File: src/rtl/gate_pkg.sv
// gate_pkg: shared state encoding and gain constants
// for the noise gate post-processing stage.
package gate_pkg;

  localparam int GAIN_W = 9;
  localparam logic [GAIN_W-1:0] GAIN_UNITY = 9'd256;

  typedef enum logic [2:0] {
    CLOSED_S,
    ATTACK_S,
    OPEN_S,
    HOLD_S,
    RELEASE_S
  } gate_state_e;

endpackage

File: src/rtl/attenuator.sv
// attenuator: signed sample times unsigned gain,
// 256 = unity, arithmetic shift back by 8.
module attenuator
  import gate_pkg::*;
#(
  parameter int DWIDTH = 16
) (
  input  logic signed [DWIDTH-1:0] data_signed_i,
  input  logic        [GAIN_W-1:0] mult_i,
  output logic signed [DWIDTH-1:0] data_o
);

  localparam int SHIFT = GAIN_W - 1;

  logic signed [DWIDTH+GAIN_W:0] prod;
  logic                          unused_bits;

  assign prod = data_signed_i * $signed({1'b0, mult_i});
  assign data_o = prod[DWIDTH+SHIFT-1:SHIFT];
  assign unused_bits = ^{prod[DWIDTH+GAIN_W:DWIDTH+SHIFT],
                         prod[SHIFT-1:0]};

endmodule

File: src/rtl/noise_gate.sv
// noise_gate: peak-envelope driven hysteretic gate with
// ramped gain, muting hiss between swelled notes.
module noise_gate
  import gate_pkg::*;
#(
  parameter int DWIDTH       = 16,
  parameter int DECAY_SHIFT  = 4,
  parameter int ATTACK_STEP  = 16,
  parameter int RELEASE_STEP = 1,
  parameter int HOLD_W       = 16
) (
  input  logic                     clk_i,
  input  logic                     srst_i,
  input  logic                     sample_tick_i,
  input  logic                     enable_i,
  input  logic [DWIDTH-2:0]        open_level_i,
  input  logic [DWIDTH-2:0]        close_level_i,
  input  logic [HOLD_W-1:0]        hold_samples_i,
  input  logic signed [DWIDTH-1:0] data_i,
  output logic signed [DWIDTH-1:0] data_o,
  output logic                     gate_open_o
);

  localparam logic [GAIN_W:0] ATK =
    (GAIN_W+1)'(ATTACK_STEP);
  localparam logic [GAIN_W-1:0] REL =
    GAIN_W'(RELEASE_STEP);

  gate_state_e state_q, state_n;
  logic [GAIN_W-1:0] gain_q, gain_n;
  logic [HOLD_W-1:0] hold_q, hold_n;
  logic [DWIDTH-2:0] peak_q, peak_n;
  logic [DWIDTH-2:0] mag, peak_dec;
  logic [GAIN_W:0]   gain_up;
  logic [GAIN_W-1:0] gain_atk, gain_rel;
  logic signed [DWIDTH-1:0] scaled;
  logic              above_open;

  assign mag = data_i[DWIDTH-1] ? ~data_i[DWIDTH-2:0]
                                :  data_i[DWIDTH-2:0];
  assign peak_dec = peak_q >> DECAY_SHIFT;
  assign above_open = peak_q >= open_level_i;

  assign gain_up = {1'b0, gain_q} + ATK;
  assign gain_atk = (gain_up > {1'b0, GAIN_UNITY})
                    ? GAIN_UNITY : gain_up[GAIN_W-1:0];
  assign gain_rel = (gain_q > REL) ? gain_q - REL : '0;

  assign gate_open_o = (state_q == ATTACK_S) ||
                       (state_q == OPEN_S) ||
                       (state_q == HOLD_S);

  attenuator #(
    .DWIDTH(DWIDTH)
  ) u_att (
    .data_signed_i(data_i),
    .mult_i       (gain_q),
    .data_o       (scaled)
  );

  // peak envelope: instant attack, proportional decay,
  // unit steps once the proportional term vanishes
  always_comb begin
    peak_n = peak_q;
    if (mag > peak_q)
      peak_n = mag;
    else if (peak_dec != '0)
      peak_n = peak_q - peak_dec;
    else if (peak_q != '0)
      peak_n = peak_q - (DWIDTH-1)'(1);
  end

  // gate state machine and gain ramp, next-state logic
  always_comb begin
    state_n = state_q;
    gain_n  = gain_q;
    hold_n  = hold_q;
    unique case (state_q)
      CLOSED_S: begin
        if (above_open) state_n = ATTACK_S;
      end
      ATTACK_S: begin
        gain_n = gain_atk;
        if (gain_atk == GAIN_UNITY) state_n = OPEN_S;
      end
      OPEN_S: begin
        gain_n = GAIN_UNITY;
        if (peak_q < close_level_i) begin
          state_n = HOLD_S;
          hold_n  = hold_samples_i;
        end
      end
      HOLD_S: begin
        gain_n = GAIN_UNITY;
        if (above_open)
          state_n = OPEN_S;
        else if (hold_q == '0)
          state_n = RELEASE_S;
        else
          hold_n = hold_q - HOLD_W'(1);
      end
      RELEASE_S: begin
        if (above_open) begin
          state_n = ATTACK_S;
        end else begin
          gain_n = gain_rel;
          if (gain_rel == '0) state_n = CLOSED_S;
        end
      end
      default: state_n = CLOSED_S;
    endcase
  end

  // registers: bypass pins the gate open at unity,
  // everything else advances only on the sample tick
  always_ff @(posedge clk_i) begin
    if (srst_i) begin
      state_q <= CLOSED_S;
      gain_q  <= '0;
      hold_q  <= '0;
      peak_q  <= '0;
      data_o  <= '0;
    end else begin
      if (sample_tick_i) begin
        peak_q <= peak_n;
        data_o <= enable_i ? scaled : data_i;
      end
      if (!enable_i) begin
        state_q <= OPEN_S;
        gain_q  <= GAIN_UNITY;
        hold_q  <= '0;
      end else if (sample_tick_i) begin
        state_q <= state_n;
        gain_q  <= gain_n;
        hold_q  <= hold_n;
      end
    end
  end

endmodule

File: config.mk
export PLATFORM = asap7
export DESIGN_NAME = noise_gate
export DESIGN_NICKNAME = d
export VERILOG_FILES = /design/src/rtl/gate_pkg.sv /design/src/rtl/attenuator.sv /design/src/rtl/noise_gate.sv
export SDC_FILE = /design/constraint.sdc
export NUM_CORES = 1
export LEC_CHECK = 0
export ABC_AREA = 1
export BUFFER_PORTS_ARGS = -buffer_cell BUFx3_ASAP7_75t_R
export CAP_MARGIN = 15
export CORE_UTILIZATION = 63
export CORNER = WC
export DETAILED_ROUTE_END_ITERATION = 8
export MAX_ROUTING_LAYER = M5
export PLACE_DENSITY = 0.91
export SLEW_MARGIN = 10
export SYNTH_ARGS = -nofsm -noshare
export SYNTH_HDL_FRONTEND = slang
export SYNTH_SLANG_ARGS = --single-unit
export TNS_END_PERCENT = 5
File: constraint.sdc
# times in ps, capacitances in fF
create_clock -name clk_i -period 1645 [get_ports clk_i]
set_input_delay 329 -clock clk_i [delete_from_list [all_inputs] [get_ports clk_i]]
set_output_delay 329 -clock clk_i [all_outputs]
set_load 10 [all_outputs]
## Word level (Yosys, flattened, before mapping)

Index checks and enable logic that the tools add are counted.

- Register bits after elaboration: 59
- Input port bits: 66
- Output and inout port bits: 17
- Logic and storage cells: 84

- Add/subtract/negate cells: 5
- $mul: 1
- Magnitude comparators: 5
- Equality and inequality tests: 21
- Muxes and demuxes: 25
- Bitwise operators: 2
- Reduce and logical (&&, ||, !) cells: 18

Operators with widths:

| cell | number |
|---|---|
| 2-to-1 mux 16 bit | 4 |
| 2-to-1 mux 15 bit | 4 |
| 2-to-1 mux 9 bit | 5 |
| one-hot mux 16 bit (2 select lines) | 1 |
| nonzero test 15 bit | 2 |
| one-hot mux 9 bit (3 select lines) | 1 |
| multiplier 16 x 10 -> 24 bit | 1 |
| 2-to-1 mux 3 bit | 7 |
| logical NOT 16 bit | 1 |
| subtractor 16 x 1 -> 16 bit, second input constant | 1 |
| greater-or-equal comparator 15 bit | 1 |
| > comparator 15 bit | 1 |
| < comparator 15 bit | 1 |
| NOT 15 bit | 1 |
| one-hot mux 3 bit (5 select lines) | 1 |
| subtractor 15 x 1 -> 15 bit, second input constant | 1 |
| subtractor 15 x 11 -> 15 bit | 1 |
| AND reduction 6 bit | 2 |
| adder 9 x 5 -> 10 bit, second input constant | 1 |
| > comparator 10 x 9 -> 1 bit, second input constant | 1 |
| != test 2 bit, second input constant | 5 |
| == test 9 bit, second input constant | 1 |
| > comparator 9 x 1 -> 1 bit, second input constant | 1 |
| logical NOT 9 bit | 1 |
| other kinds (20) | 31 |

## Logic depth before layout (Yosys ltp)

Gate-level depths: netlist (run 1).

- Depth after elaboration: 8
- Gate-level depth with buffers: 25

## Cells and area by module

A second synthesis (run 1) with hierarchy kept.

- Cell total of the unflattened synthesis: 1545
- Area, all modules: 169.070 µm²

By module, submodules not included:

| module | times used | cells each | area an instance (µm²) | sequential area each (µm²) |
|---|---|---|---|---|
| noise_gate | 1 | 846 | 96.884 | 17.204 |
| attenuator | 1 | 699 | 72.186 | 0.000 |

## Least setup slack after synthesis (run 1)

Ideal clock, no wire load.

- Kind: input -> register
- From: input port data_i[15]
- To: register data_o[15]
- Setup time: 29.9 ps
- Arrival: 1268.1 ps
- Required time: 1615.1 ps
- Path slack: 347.0 ps
- Stages: 21
- Buffers on the path: 1
- Path through: BUFx6f -> INVx2 -> NOR2x1 -> XNOR2x2 -> INVx1 -> FAx1 -> FAx1 -> INVx1 -> FAx1 -> XOR2x2 -> XOR2x2 -> AND2x2 -> NOR2x1 -> INVx1 -> OR4x1 -> NOR2x1 -> OR3x1 -> AOI21x1 -> AND2x2 -> OAI21x1 -> AOI21x1

- Cells in the longest elaborated chain, start to end: 2

Ends and longest elaborated chain:

| item | line | source |
|---|---|---|
| start: declaration | noise_gate.sv:19 | `input logic signed [DWIDTH-1:0] data_i,` |
| multiplier 16 x 10 -> 24 bit | attenuator.sv:18 | `assign prod = data_signed_i * $signed({1'b0, mult_i});` |
| 2-to-1 mux 16 bit * | noise_gate.sv:126 | `data_o <= enable_i ? scaled : data_i;` |
| end signal: assignment | noise_gate.sv:126 |  |
| end: declaration | noise_gate.sv:20 | `output logic signed [DWIDTH-1:0] data_o,` |

Mark *: on every way between the ends. The rest lies on a longest branch, timed or not.
A chain may end at the register's enable or synchronous reset.

## Final worst setup path (run 1)

Same ends and word-level chain as after synthesis.

==> flow_summary.yaml, run 1 <==
placement:
  place_ws_ps: 208
  hpwl_mm: 2.54
  port_buffers: 82
  place_inst: 1578
  globalplace.congestion: 0.696
clock_tree:
  cts_buffers: 9
  clkTransAtPathRegs_ps: 31
  cts_hold_buf: 0
  clkSinkCount: 59
  clock_latency_ps: 95
  cts_buffer_depth: 2
  cts_tree: "built"
  cts-root-buf: "BUFx4"
  htreeDepth: 3
  post-cts-setup-buffers: 0
  cts_resized: 0
pwr:
  p_per_area_nw_per_um2: 1450
  p_leak_uw: 1.94
  peakVddDrop_v: 0.00124
  fin_total_pwr_uw: 234
sta:
  fmax_mhz: 745
  relSlewSlack: 0.202
  setup_slack_ps: 303
  worstMarginPinSlew_ps: 255
  hold_viol: 0
  setup_tns_ps: 0
  period_minus_slack_ps: 1342
  finalSetupViolCount: 0
  slew_violations: 0
  rsz0062_at_grt: "false"
  skew_ps: 8.66
  fin_crit_sh: 0.816
synth:
  syn_nets: 1612
  avgSynthCellArea_sq_um: 0.107
  synth_xor_area_frac: 0.119
  ys_seq_elements: 59
  async_flop_share: 0
  yosysSeqAreaShare: 0.112
  synth_compound_area_frac: 0.233
  syn_inst: 1437
  synth_comb_area_leader: "simple AND/OR/NAND/NOR gates"
  synth-simple-area-share: 0.257
  synthDistinctLibCells: 42
  synth_warnings: 1
  syn_area_sq_um: 153
  synth_fa_ha_area_frac: 0.154
  synth_flop_cell: "DFFHQNx1"
critical_path:
  arrival_ps: 1406
  required_ps: 1709
  path_class: "input port to flop"
  crit_path_top_delay_cell: "FAx1"
  crit_chain: "BUFx3 -> INVx2 -> NOR2x1 -> XNOR2x2 -> INVx1 -> FAx1 -> FAx1 -> INVx1 -> FAx1 -> XOR2x2 -> XOR2x2 -> AND2x2 -> NOR2x1 -> INVx1 -> OR4x1 -> NOR2x1 -> OR3x1 -> AOI21x1 -> AND2x2 -> OAI21x1 -> AOI21x1"
  crit_path_max_fanout: 22
  cpPeakStageDelay_ps: 123
  worst_setup_path_start_kind: "input port"
  end_kind: "flop"
layout:
  final_cell_mix: "306 x INVx1, 205 x NOR2x1, 109 x FAx1, 88 x NAND2x1, 88 x AO21x1"
  diodes: 0
  area_growth_pct: 5.39
  drive_above_1_share: 0.268
  final_common_cell: "INVx1"
  final_cells: 1594
  fin_nets: 1650
floorplan:
  die_area_sq_um: 310
  num_rows: 57
  top_level_ports: 83
  die_y_um: 17.6
  start_util: 0.640
  die_x_um: 17.6
  fp.coreArea_sq_um: 239
routing:
  routed_wl_mm: 3.04
  drc: 0
  first_pass_iters: 4
  route.m3.wl_mm: 1.55
  wl_m2_um: 993
  viasPerCell: 7.02
  drtAntennaViolNets: 0
  routedWlPerCell_um: 1.91
  drt_iter0_markers: 216
  dr_wl_m4_um: 416
  num_vias: 11200
global_route:
  grt_pass1_wl_mm: 4.98
  use_m4: 0.0294
  grt_max_degree: 33
  gr-total-overflow: 0
  grt_util_m3: 0.261
  track_usage: 0.160
  grtUsagem2: 0.281
  grt_pass1_vias: 10900
  grt_busiest_layer: "M2"
flow_run:
  maxCapViolations: 0
worst_hold_path:
  hold_path.class: "flop to flop"
status:
  status: "finished clean"
==> cells in the mapped netlist (all sizes together), types with 4 or more instances <==
master / instances / area, sq um
XNOR2: 25 / 4.04
AO21: 88 / 7.70
OR2: 6 / 0.525
OAI21: 64 / 7.46
AND2: 84 / 7.35
AND3: 29 / 2.93
NOR2: 208 / 18.4
BUF: 65 / 5.26
AOI22: 7 / 1.02
AOI21: 79 / 9.21
DFFHQN: 59 / 17.2
NAND2: 89 / 7.84
OA21: 58 / 5.92
XOR2: 88 / 14.2
AO32: 7 / 0.816
AO22: 6 / 0.787
MAJ: 10 / 1.31
INV: 313 / 13.8
AO221: 5 / 0.729
FA: 109 / 22.2
OA22: 4 / 0.583
OR3: 14 / 1.22
==> final cells by class <==
cell class                 count  area [sq um]
clock buffer                  15          2.22
clock inverter                 1        0.0729
tap                          114          3.32
fill                        1133          77.8
multi-input combinational   1000           117
sequential                    59          17.2
timing repair buffer          92          7.90
inverter                     313          13.8
==> path summary, 6_finish.rpt <==
kind / startpoint / end / slack [ps] / cells after the start
max: data_i[15] / data_o[15] / 303 / 21
min: hold_q[6] / hold_q[6] / 85 / 1
max reg2reg: gain_q[7] / data_o[12] / 411 / 20
min reg2reg: hold_q[6] / hold_q[6] / 85 / 1
==> sequential cells by signal, summed over array words and instances (netlist names) <==
signal / cells
peak_q: 15
data_o: 16
gain_q: 9
state_q: 3
hold_q: 16
==> routing by layer <==
layer / share of wire / up-vias
M4: 0.14 / 73
M6: 0 / 0
M1: - / 4244
M2: 0.33 / 6141
M3: 0.51 / 729
M7: 0 / -
M5: 0.027 / 0
==> per-stage QoR <==
step | cell area, sq um | util | hold WS [ps]
after floorplan | 153 | - | 80.9
after global placement | 159 | 0.665 | 83.8
after detailed placement | 159 | 0.665 | 84.5
after CTS | 162 | 0.675 | 85.6
after global routing | 162 | 0.675 | 87.9
final | 162 | 0.675 | 84.9
==> worst max-delay path, delay by kind of cell <==
| family | cells | cell delay [ps] |
|---|---|---|
| AO/OA/AOI/OAI | 3 | 60 |
| adder cells (fa/ha/maj) | 3 | 338 |
| buffers and inverters | 5 | 206 |
| AND/OR/NAND/NOR | 7 | 257 |
| XOR/XNOR | 3 | 210 |
==> power breakdown <==
group	total, uW	switching, uW	internal, uW
Clock	33.4	12.9	20.4
Sequential	49.6	9.39	40.0
Combinational	151	77.6	71.6
Total	234	99.9	132
==> logic make-up (layout without fill, tap and decap cells) <==
logic type,count (synthesis),after routing
AOI/OAI and AO/OA,328,328
adders and majority gates,119,119
buffers and inverters,378,421
and+or+nand+nor,440,440
xor gates and xnor gates,113,113
DFF,59,59
No activity file was read; power rests on OpenSTA's default activity.
==> run 2: changes to the inputs <==
--- a/config.mk
+++ b/config.mk
@@ -5,7 +5,7 @@
 export SDC_FILE = /design/constraint.sdc
 export NUM_CORES = 1
 export LEC_CHECK = 0
-export ABC_AREA = 1
+export ABC_AREA = 0
 export BUFFER_PORTS_ARGS = -buffer_cell BUFx3_ASAP7_75t_R
 export CAP_MARGIN = 15
 export CORE_UTILIZATION = 63
==> constraint.sdc (replaced) <==
# times in ps, capacitances in fF
create_clock -name clk_i -period 1238 [get_ports clk_i]
set_input_delay 247.6 -clock clk_i [delete_from_list [all_inputs] [get_ports clk_i]]
set_output_delay 247.6 -clock clk_i [all_outputs]
set_load 10 [all_outputs]
==> flow_summary.yaml, run 2 <==
global_route:
  grt_max_degree: 34
  track_usage: 0.173
  grt_pass1_wl_mm: 5.34
  grt_pass1_vias: 11100
  gr-total-overflow: 0
floorplan:
  top_level_ports: 83
  die_area_sq_um: 305
  die_x_um: 17.5
  fp.coreArea_sq_um: 233
  die_y_um: 17.5
  start_util: 0.647
  num_rows: 56
routing:
  drtAntennaViolNets: 0
  drc: 0
  route.top_layer_used: "M5"
  route.m3.wl_mm: 1.74
  routedWlPerCell_um: 2.19
  wl_m2_mm: 1.01
  routed_wl_mm: 3.33
  num_vias: 11600
  viasPerCell: 7.64
  drt_iter0_markers: 231
  dr_wl_m4_um: 465
  first_pass_iters: 4
synth:
  syn_inst: 1358
  syn_nets: 1533
  ys_seq_elements: 59
  yosysSeqAreaShare: 0.114
  synth_top_cell_by_area: "FAx1"
  synth_commonest_cells: "233 x INVx1, 137 x AND2x2, 109 x FAx1"
  synth_warnings: 1
  async_flop_share: 0
  synth.top_cell.area_share: 0.148
  synth_flop_cell: "DFFHQNx1"
  avgSynthCellArea_sq_um: 0.111
  syn_area_sq_um: 150
  synthDistinctLibCells: 45
  yosysMostFrequentCell: "INVx1"
  synth_area_leaders: "FAx1 15%, DFFHQNx1 11%, AND2x2 8.0%"
sta:
  period_minus_slack_ps: 1218
  setup_tns_ps: 0
  rsz0062_at_grt: "false"
  fin_crit_sh: 0.984
  setup_slack_ps: 19.9
  skew_ps: 6.46
  slew_violations: 0
  finalSetupViolCount: 0
  relSlewSlack: 0.236
  hold_viol: 0
  fmax_mhz: 821
  worstMarginPinSlew_ps: 245
pwr:
  p_leak_uw: 2.10
  p_per_area_nw_per_um2: 1300
  peakVddDrop_v: 0.00131
critical_path:
  ff2ff_setup_slack_ps: 20
  crit_path_max_fanout: 15
  end_kind: "flop"
  worst_setup_path_start_kind: "flop"
  arrival_ps: 1308
  path_class: "flop to flop"
  required_ps: 1328
placement:
  port_buffers: 82
  place_ws_ps: -55.1
  place_inst: 1501
  globalplace.congestion: 0.668
  hpwl_mm: 2.64
clock_tree:
  clkTransAtPathRegs_ps: 34
  cts_resized: 0
  clkSinkCount: 59
  cts_hold_buf: 0
  cts_buffers: 9
  cts_buffer_depth: 2
  cts-root-buf: "BUFx4"
  cts_tree: "built"
  htreeDepth: 3
  clock_latency_ps: 95
layout:
  final_cells: 1519
  fin_nets: 1577
  diodes: 0
  final_core_util: 0.684
  area_growth_pct: 5.75
  fill_cells: 1032
  final_cell_mix: "233 x INVx1, 135 x AND2x2, 109 x FAx1, 89 x AO21x1, 84 x BUFx3"
  final_common_cell: "INVx1"
  drive_above_1_share: 0.414
  largestRegisters: "data_o: 16 flops, hold_q: 16 flops, peak_q: 15 flops"
flow_run:
  maxCapViolations: 0
status:
  status: "finished clean"
worst_hold_path:
  hold_path.class: "flop to flop"
run 2: path summary, 6_finish.rpt:
check,start,endpoint,depth (start not counted)
setup reg to reg,gain_q[2],data_o[8],17
hold / removal,data_o[3],data_o[3],1
setup / recovery,gain_q[2],data_o[8],17
hold reg to reg,data_o[3],data_o[3],1
run 2: report_power, final:
| part | total (uW) | switching [uW] | internal (uW) |
|---|---|---|---|
| registers | 54.5 | 4.99 | 49.3 |
| clock network | 41.4 | 18.4 | 23.0 |
| logic | 111 | 52.2 | 56.6 |
| total | 207 | 75.6 | 129 |
run 2: what timing repair did:
| action | in CTS | in global routing |
|---|---|---|
| endpoints found under the setup margin | 0 | 6 |
| endpoints found under the hold margin | 0 | 0 |
| setup buffers | 0 | 2 |
run 2: cells by family (layout without fill, tap and decap cells):
logic type / after synthesis / in the layout / share of synthesized area
buffers and inverters: 342 / 391 / 0.125
AND/OR/NAND/NOR: 421 / 421 / 0.254
flip-flops: 59 / 59 / 0.114
adder cells (fa/ha/maj): 153 / 153 / 0.186
XOR/XNOR: 110 / 110 / 0.117
AO/OA/AOI/OAI: 273 / 273 / 0.203
run 2: critical path: stages (launching register included):
cell and delay, ps:
DFFHQNx1 87, INVx1 103, BUFx2 82, AND2x2 40, FAx1 25, INVx1 27, FAx1 108, NOR2x1 41
FAx1 105, FAx1 189, NAND2x1 56, AND3x1 48, AND4x1 64, OR3x1 36, NAND2x1 34, AND3x1 41
OR4x1 60, AO33x2 61
run 2: per-layer routing:
| metal | GRT usage | vias up |
|---|---|---|
| M7 | - | - |
| M5 | 0.0261 | 0 |
| M3 | 0.291 | 955 |
| M6 | - | 0 |
| M2 | 0.293 | 6320 |
| M4 | 0.0352 | 103 |
| M1 | - | 4226 |
run 2: metrics by stage:
step | area, sq um | hold slack [ps] | total power (uW)
detailed placement | 157 | 98.4 | 165
global placement | 157 | 96.2 | 164
global route | 159 | 102 | 212
floorplan | 152 | 84.3 | 154
CTS | 159 | 99.0 | 205
finish | 159 | 97.9 | 207
run 2: layout make-up:
| type | count | area (sq um) | share of cell area |
|---|---|---|---|
| Inverter | 234 | 10.2 | 0.0644 |
| Timing Repair Buffer | 141 | 11.6 | 0.0728 |
| Multi-Input combinational cell | 957 | 115 | 0.721 |
| Clock buffer | 12 | 1.76 | 0.0111 |
| Clock inverter | 4 | 0.321 | 0.00202 |
| Tap cell | 112 | 3.27 | 0.0205 |
| Sequential cell | 59 | 17.2 | 0.108 |
==> run 3: changes to the inputs <==
--- a/config.mk
+++ b/config.mk
@@ -8,11 +8,11 @@
 export ABC_AREA = 0
 export BUFFER_PORTS_ARGS = -buffer_cell BUFx3_ASAP7_75t_R
 export CAP_MARGIN = 15
-export CORE_UTILIZATION = 63
+export CORE_UTILIZATION = 35
 export CORNER = WC
 export DETAILED_ROUTE_END_ITERATION = 8
 export MAX_ROUTING_LAYER = M5
-export PLACE_DENSITY = 0.91
+export PLACE_DENSITY = 0.59
 export SLEW_MARGIN = 10
 export SYNTH_ARGS = -nofsm -noshare
 export SYNTH_HDL_FRONTEND = slang
==> flow_summary.yaml, run 3 (same netlist as run 2, synthesis figures left out) <==
status:
  status: "finished clean"
critical_path:
  ff2ff_setup_slack_ps: 67
  end_kind: "flop"
  crit_path_max_fanout: 9
  timing.rr.start: "gain_q[4]"
  path_class: "flop to flop"
  required_ps: 1319
  worst_setup_path_start_kind: "flop"
  r2r-end: "data_o[8]"
  ff2ff_path_depth: 19
  arrival_ps: 1252
layout:
  fin_nets: 1599
  area_growth_pct: 8.18
  diodes: 0
  drive_above_1_share: 0.423
  final_cell_mix: "233 x INVx1, 135 x AND2x2, 109 x FAx1, 89 x AO21x1, 89 x BUFx3"
  multi_input_area_sq_um: 115
  fill_cells: 2189
  final_common_cell: "INVx1"
  final_cells: 1581
  largestRegisters: "data_o: 16 flops, hold_q: 16 flops, peak_q: 15 flops"
  seqCellArea_sq_um: 17.2
clock_tree:
  cts-root-buf: "BUFx4"
  cts_buffer_depth: 2
  clock_latency_ps: 98
  cts_buffers: 9
  clkTransAtPathRegs_ps: 41
  htreeDepth: 3
  cts_tree: "built"
  clkSinkCount: 59
  cts_hold_buf: 0
  cts_resized: 0
floorplan:
  top_level_ports: 83
  num_rows: 76
  die_x_um: 22.7
  start_util: 0.355
  die_y_um: 22.7
  die_area_sq_um: 517
  fp.coreArea_sq_um: 424
flow_run:
  maxCapViolations: 0
global_route:
  grt_busiest_layer: "M2"
  track_usage: 0.109
  grt_pass1_wl_mm: 5.53
  gr-total-overflow: 0
  use_m4: 0.0166
  grt_util_m3: 0.173
  grtUsagem2: 0.203
  grt_max_degree: 34
  grt_pass1_vias: 10800
sta:
  period_minus_slack_ps: 1171
  setup_tns_ps: 0
  relSlewSlack: 0.234
  skew_ps: 6.80
  hold_ws_ps: 99.6
  hold_viol: 0
  finalSetupViolCount: 0
  rsz0062_at_grt: "false"
  fin_crit_sh: 0.946
  slew_violations: 0
  worstMarginPinSlew_ps: 245
  fmax_mhz: 854
worst_hold_path:
  hold_path.class: "flop to flop"
  hold_depth: 2
  holdPathEnd: "hold_q[2]"
  hold_start: "hold_q[2]"
pwr:
  p_leak_uw: 2.16
  peakVddDrop_v: 0.000700
  p_per_area_nw_per_um2: 1310
routing:
  routedWlPerCell_um: 2.24
  routed_wl_mm: 3.54
  drtAntennaViolNets: 0
  first_pass_iters: 4
  drc: 0
  drt_iter0_markers: 287
  num_vias: 11400
  viasPerCell: 7.22
placement:
  globalplace.congestion: 0.642
  hpwl_mm: 2.84
  port_buffers: 82
  place_inst: 1563
## run 3: cell type report
type                    instances  share of cell area
clock inverters                 5             0.00591
multi-input cells             957               0.705
flip-flops and latches         59               0.106
well taps                     152              0.0272
clock buffers                  11              0.0110
inverters                     234              0.0630
repair buffers                163              0.0823
## run 3: worst max path at each step
stage / slack, ps / startpoint / end / depth (start not counted)
6_report: 67 / gain_q[4] / data_o[8] / 19
5_1_grt: 15 / gain_q[4] / data_o[15] / 22
4_1_cts: 53 / gain_q[3] / data_o[5] / 18
3_5_place_dp: -42 / data_i[5] / data_o[5] / 18
3_3_place_gp: -40 / data_i[5] / data_o[5] / 18
2_1_floorplan: -21 / data_i[15] / data_o[15] / 23
## run 3: where the power goes
part,internal (uW),leakage (uW),switching (uW)
Combinational,57.1,1.96,53.1
Sequential,49.2,0.157,4.22
Clock,25.2,0.0441,22.0
## run 3: what timing repair did
item                                    4_1_cts  5_1_grt
setup buffers                                 0        2
endpoints found under the hold margin         0        0
endpoints found under the setup margin        0        2
## run 3: stage by stage
stage,worst slack [ps],util,instance area (sq um),total power [uW]
after detailed placement,-41.7,0.377,160,167
after CTS,52.5,0.383,163,213
after global placement,-40.1,0.377,160,167
after global routing,15.2,0.384,163,220
after floorplan,-20.8,-,152,154
final,66.8,0.384,163,213
## run 3: worst max-delay path, stage by stage, from the launching register on
cell and delay [ps]:
DFFHQNx1 89, INVx1 73, AND2x2 53, FAx1 85
OR3x1 60, NAND2x1 17, AO32x1 48, FAx1 66
INVx1 30, FAx1 65, INVx1 26, FAx1 141
XOR2x2 89, AND4x1 56, OAI21x1 19, OR3x1 51
NAND2x1 47, AND3x1 56, OR4x1 30, AO33x2 42
## run 3: routing by layer
layer | vias to the layer above | share of wire | wire length (um)
M1 | 4273 | - | -
M2 | 6485 | 0.40 | 1420
M3 | 564 | 0.50 | 1750
M4 | 87 | 0.079 | 279
M5 | 0 | 0.025 | 88
M6 | 0 | 0 | 0
M7 | - | 0 | 0
